**src/rtl/ins_cache_dm.sv**
```systemverilog
// Direct-mapped instruction cache: combinational lookup, single-line refill FSM, one-cycle flush.
// Optional ICACHE_PERF_CNT_EN adds saturating hit/miss counters (ohit_cnt, omiss_cnt).
module ins_cache_dm #(
  parameter int ADDR_W = 32,
  parameter int LINES  = 16,
  parameter int WORDS  = 4
) (
  input  logic                  clk,
  input  logic                  resetn,
  input  logic                  ireq,
  input  logic [ADDR_W-1:0]     iaddr,
  input  logic                  iflush,
  output logic                  ohit,
  output logic [31:0]           oins,
  output logic                  ostall,
  output logic                  omem_req,
  output logic [ADDR_W-1:0]     omem_addr,
  input  logic                  imem_valid,
  input  logic [32*WORDS-1:0]   imem_in
`ifdef ICACHE_PERF_CNT_EN
  ,
  output logic [31:0]           ohit_cnt,
  output logic [31:0]           omiss_cnt
`endif
);

  localparam int OFF   = $clog2(WORDS);
  localparam int IDX   = $clog2(LINES);
  localparam int TAG_W = ADDR_W - OFF - IDX - 2;

  typedef enum logic {IDLE, MISS} state_t;

  state_t                             state_q, state_n;
  logic [LINES-1:0][WORDS-1:0][31:0]  data_q;
  logic [LINES-1:0][TAG_W-1:0]        tag_q;
  logic [LINES-1:0]                   valid_q;
  logic [ADDR_W-1:0]                  miss_addr_q;

  logic [OFF-1:0]   word_sel;
  logic [IDX-1:0]   idx, fill_idx;
  logic [TAG_W-1:0] tag, fill_tag;
  logic             lookup_hit, miss_start, fill;
  logic             unused_ok;

  assign word_sel  = iaddr[OFF+1:2];
  assign idx       = iaddr[OFF+IDX+1:OFF+2];
  assign tag       = iaddr[ADDR_W-1:OFF+IDX+2];
  assign fill_idx  = miss_addr_q[OFF+IDX+1:OFF+2];
  assign fill_tag  = miss_addr_q[ADDR_W-1:OFF+IDX+2];
  assign unused_ok = ^iaddr[1:0];

  always_ff @(posedge clk) begin
    if (resetn) state_q <= IDLE;
    else        state_q <= state_n;
  end

  // Flush and reset dominate: a refill completing in the same cycle is dropped.
  always_comb begin
    state_n    = state_q;
    miss_start = 1'b0;
    fill       = 1'b0;
    lookup_hit = valid_q[idx] && (tag_q[idx] == tag);
    ohit       = ireq && (state_q == IDLE) && lookup_hit && !iflush && !resetn;
    oins       = ohit ? data_q[idx][word_sel] : 32'h0;
    ostall     = !resetn && ((state_q == MISS) || (ireq && !ohit));
    omem_req   = (state_q == MISS);
    omem_addr  = (state_q == MISS) ? miss_addr_q : '0;
    case (state_q)
      IDLE: if (ireq && !ohit && !iflush && !resetn) begin
        miss_start = 1'b1;
        state_n    = MISS;
      end
      MISS: if (iflush) begin
        state_n = IDLE;
      end else if (imem_valid) begin
        fill    = !resetn;
        state_n = IDLE;
      end
      default: state_n = IDLE;
    endcase
  end

  always_ff @(posedge clk) begin
    if (resetn)          miss_addr_q <= '0;
    else if (miss_start) miss_addr_q <= {iaddr[ADDR_W-1:OFF+2], {(OFF+2){1'b0}}};
  end

  always_ff @(posedge clk) begin
    if (resetn || iflush) valid_q <= '0;
    else if (fill)        valid_q[fill_idx] <= 1'b1;
  end

  // Data and tag storage is never reset; valid_q gates every use.
  always_ff @(posedge clk) begin
    if (fill) begin
      data_q[fill_idx] <= imem_in;
      tag_q[fill_idx]  <= fill_tag;
    end
  end

`ifdef ICACHE_PERF_CNT_EN
  always_ff @(posedge clk) begin
    if (resetn || iflush) begin
      ohit_cnt  <= '0;
      omiss_cnt <= '0;
    end else begin
      if (ohit && (ohit_cnt != 32'hFFFF_FFFF))        ohit_cnt  <= ohit_cnt + 32'd1;
      if (miss_start && (omiss_cnt != 32'hFFFF_FFFF)) omiss_cnt <= omiss_cnt + 32'd1;
    end
  end
`endif

endmodule

```
**config.mk**
```make
export PLATFORM = asap7
export DESIGN_NAME = ins_cache_dm
export DESIGN_NICKNAME = d
export VERILOG_FILES = /design/src/rtl/ins_cache_dm.sv
export SDC_FILE = /design/constraint.sdc
export NUM_CORES = 2
export LEC_CHECK = 0
export BUFFER_PORTS_ARGS = -buffer_cell BUFx2_ASAP7_75t_R
export CAP_MARGIN = 30
export CORE_UTILIZATION = 62
export CORNER = TC
export DETAILED_ROUTE_END_ITERATION = 16
export PLACE_DENSITY = 0.9
export SLEW_MARGIN = 20
export SYNTH_ARGS = -nofsm -noshare
export SYNTH_HDL_FRONTEND = slang
export SYNTH_SLANG_ARGS = --single-unit
```
**constraint.sdc**
```tcl
# times in ps, capacitances in fF
create_clock -name clk -period 1810 [get_ports clk]
set_input_delay 362 -clock clk [delete_from_list [all_inputs] [get_ports clk]]
set_output_delay 362 -clock clk [all_outputs]
set_load 1 [all_outputs]
```
; ---- After elaboration in Yosys (flattened, before gate mapping)
; Cells that the tools add are included.
; W data, S select, Z words.
[word_totals]
mem_bits_ro = 0
n_memories = 0
in_bits = 165
out_inout_bits = 67
latch_bits = 0
ff_bits = 2477
elab_cells = 131
ram_bits = 0
[op_classes]
n_mux = 26
add_sub_neg = 0
magnitude_cmp = 4
mul = 0
bitwise_logic = 2
eq_ne = 1
div = 0
n_reduce_logical = 15
n_shift = 0
[op_table]
columns = cell, n
row1 = $bwmux W2048, 1
row2 = $bmux W128 S4, 1
row3 = $demux W128 S4, 1
row4 = $bwmux W384, 1
row5 = $mux W128, 2
row6 = $bmux W24 S4, 1
row7 = $demux W24 S4, 1
row8 = $mux W32, 3
row9 = $bmux W32 S2, 1
row10 = $mux W24, 2
row11 = $eq A24 B24 Y1, 1
row12 = $or A16 B16 Y16, 1
row13 = $logic_and A1 B1 Y1, 10
row14 = $lt A4 B5 Y1 const B, 2
row15 = $mux W1, 9
row16 = $bmux W1 S4, 1
row17 = $demux W1 S4, 1
row18 = $ge A4 B1 Y1 const B, 1
row19 = $logic_not A1 Y1, 3
row20 = $lt A2 B3 Y1 const B, 1
row21 = $logic_or A1 B1 Y1, 2
row22 = $pmux W1 S2, 1
row23 = $not A1 Y1, 1

; ---- Longest topological paths before layout
[depth]
ltp_word = 13
ltp_mapped = 15
depth_no_buf = 9

; ---- Worst setup path after synthesis
; OpenSTA, ideal clock, no wires.
[synth_path]
path_type = input to output
from = input iaddr[4]
to = output oins[12]
arrival_ps = 736.7
t_required_ps = 1448.0
stages = 12
path_buffers = 4
path_slack_ps = 711.3
cell_sequence = BUFx6f -> BUFx6f -> BUFx6f -> OA211x2 -> OA21x2 -> OR4x1 -> AO32x1 -> OR5x1 -> AOI211x1 -> AND4x2 -> BUFx3 -> AND3x2
[synth_via]
elab_chain_cells = 8
word_cells_on_any_way = 14
classes_between = 1 x eq/ne / 9 x mux / 4 x reduce/logical
[synth_lines]
columns = element, line
row1 = "start, declared", 11  ; input logic [ADDR_W-1:0] iaddr,
row2 = $bmux W24 S4, 62  ; lookup_hit = valid_q[idx] && (tag_q[idx] == tag);
row3 = $mux W24 (not written as such), 62
row4 = $eq A24 B24 Y1, 62
row5 = $logic_and A1 B1 Y1, 62
row6 = $logic_and A1 B1 Y1 (3 in a row), 63  ; ohit = ireq && (state_q == IDLE) && lookup_hit && !iflush && !resetn;
row7 = $mux W32 (*), 64  ; oins = ohit ? data_q[idx][word_sel] : 32'h0;
row8 = "end, declared", 14  ; output logic [31:0] oins,
; Every way passes the cells marked *; elsewhere a longest branch is shown, timed or not. The select of a mux whose other input is x is not followed.

; ---- Final worst setup path
[layout_path]
from = input iaddr[4]
to = output oins[25]
; Same word-level chain as after synthesis.

==> impl_metrics.ini <==
[floorplanning]
dieArea_um2 = 2920
die_h_um = 54.04
start_util_pct = 62.28
ioPinCount = 232
die_w_um = 54.04
core_um2 = 2696
std_cell_rows = 192

[finish]
area_growth_pct = 1.874
seqCellArea_um2 = 722.3
layout_common_cells = AO21x1, DFFHQNx1, NOR2x1, AND3x1, AND2x2
final_common_cell = AO21x1
stdcell_count = 13239
drive_gt1_share_pct = 19.81
multi_input_area_um2 = 833.1
antenna_cells = 0
finalNetCount = 12727
fillers = 11758

[synthesis]
synthArstFlopShare_pct = 0
yosysWarnings = 1
avgSynthCellArea_um2 = 0.1256
synth_ff_type = DFFHQNx1
yosys.area.top_type = DFFHQNx1
ys_top_cells_by_area = DFFHQNx1, AO21x1, NOR2x1
ys_ff_latch = 2477
ys_types = 41
yosysTopAreaCellShare_pct = 43.02
netlist_area_um2 = 1679
synth_cells = 13364
yosysSeqAreaShare_pct = 43.02

[timing]
slew_headroom_pct = -17.10
skew_ps = 15.40
finalHoldViolCount = 0
fin_setup_tns_ps = 0
max_freq_mhz = 662.7
period_minus_slack_ps = 1509
setup_viol = 0
drv_slew = 50
rsz0062_at_grt = false
worstMarginPinSlew_ps = 374.7
fin_ws_ps = 301.1
fin_crit_sh_pct = 83.37

[global_route]
grt_pass1_vias = 108932
grt-ovfl-total = 0
track_usage_pct = 16.79
grt_pass1_wl_um = 62100
grt_max_degree = 165

[power]
p_per_area_nw_per_um2 = 2003
leakage_nw = 1694
p_switching_uw = 769.3
netSwitchingFraction_pct = 22.45
peakVddDrop_mv = 1.226
seqPwrFrac_pct = 50.1
p_clk_share_pct = 41.4
internal_power_mw = 2.656
pwr-share-comb_pct = 8.5

[drt]
routed-wl-m4_um = 7847
dr_wl_m3_um = 20980
drt_iter0_markers = 3444
dr.pass1.iters = 5
drc = 0
top_layer = M6
drt-m2-wl_um = 11970
routed_via_density = 9.053
routed_wl_um = 42250
vias = 119848
wl_per_cell_um = 3.191
ant_nets = 0

[cts]
ctsHoldBuffers = 0
cts_resized = 0
insertion_delay_ps = 120
clk_path_buf_depth = 3
cts_tree = done
clkSinkCount = 2477
numCtsBuffers = 130
htreeDepth = 4
cts_setup_buffers = 0
clk_root_buffer_cell = BUFx16f
path_clk_slew_ps = 18

[placement]
dp_hpwl_um = 23580
place.gp.congestion = 0.5824
portBuffers = 225
place_inst = 12991
place_worst_setup_slack_ps = 398.6

[setup_path]
crit_type = primary input to output port
worstPathMaxFanout = 118
required_ps = 1448
cp.arrival_ps = 1147
endpoint_kind = output port
cp-start-kind = primary input
r2r_slack_ps = 1092

[outcome]
status = complete, but fails checks
violations = slew limit

[run]
drv_cap = 0

[worst_hold_path]
min_path_type = flip-flop to flip-flop
-- worst paths after layout --
kind	startpoint	end	cells past startpoint
worst max-delay path	iaddr[4]	oins[25]	14
worst min-delay path	tag_q[68]	tag_q[68]	1
worst max register to register	omem_req	data_q[1957]	10
worst min register to register	tag_q[68]	tag_q[68]	1
-- worst max-delay path: stages --
cell,delay [ps]
BUFx8,44
INVx8,71
BUFx10,80
BUFx24,53
BUFx3,99
AO21x1,46
AO21x1,21
AO21x1,23
OA211x2,36
OR3x1,30
OA21x2,19
NAND2x1,13
OA211x2,35
BUFx2,22
-- area by class of cell --
| type | count | share of cell area (%) |
|---|---|---|
| multi-input combinational | 8976 | 48.70 |
| sequential | 2477 | 42.23 |
| clock buffer | 206 | 3.972 |
| timing repair buffer | 396 | 2.376 |
| inverter | 577 | 1.498 |
| tap | 578 | 0.9854 |
| clock inverter | 25 | 0.2259 |
| tie | 4 | 0.01023 |
-- sequential cells by signal (all words and copies together), names as in the netlist --
signal,flops
tag_q,384
data_q,2048
omem_req,1
valid_q,16
miss_addr_q,28
-- per-stage QoR --
stage          instance area (um2)  util [%]  hold slack [ps]  total power, mW
2_1_floorplan                 1679         -            50.22            2.011
3_5_place_dp                  1633     60.56            51.82            2.053
5_1_grt                       1710     63.45            52.32            3.467
4_1_cts                       1704     63.23            51.92            3.412
3_3_place_gp                  1632     60.54            51.27            2.047
6_report                      1710     63.45            51.49            3.426
-- cell families after synthesis --
kind of cell / Yosys count / synth area share [%]
other: 1 / 0.002605
buffers and inverters: 1910 / 7.360
AND/OR/NAND/NOR: 4168 / 21.91
XOR/XNOR: 3 / 0.02866
flip-flops: 2477 / 43.02
AO/OA/AOI/OAI: 4805 / 27.68
-- power by group through the flow --
stage          registers [mW]  clock network (mW)  logic, mW
6_report                 1.72                1.42      0.291
5_1_grt                  1.71                1.45      0.299
4_1_cts                  1.72                1.41      0.283
3_5_place_dp             1.77                   0      0.282
2_1_floorplan            1.76                   0      0.249
3_3_place_gp             1.77                   0      0.277
-- routing by layer --
metal,vias to the layer above,track usage [%]
M5,21,3.801
M2,64308,36.63
M1,43302,-
M7,-,0
M6,0,0
M4,997,5.597
M3,11220,35.68
-- synth_stat cells, types with 6 or more instances --
master,count
INVx1,574
AO21x1,3293
OR2x2,101
OR5x1,6
OAI21x1,87
OA21x2,383
AO33x2,12
AO32x1,6
AOI221x1,29
AND4x1,9
AO22x1,9
AND3x4,8
AOI21x1,327
OR3x1,142
OA211x2,605
AO221x1,11
AND2x2,752
NOR2x1,1585
BUFx2,1298
AND3x1,792
NAND3x1,14
OR4x1,16
DFFHQNx1,2477
BUFx6f,8
AOI211x1,28
BUFx3,22
NAND2x1,731
Note: power is estimated with default switching activity, not from simulation.
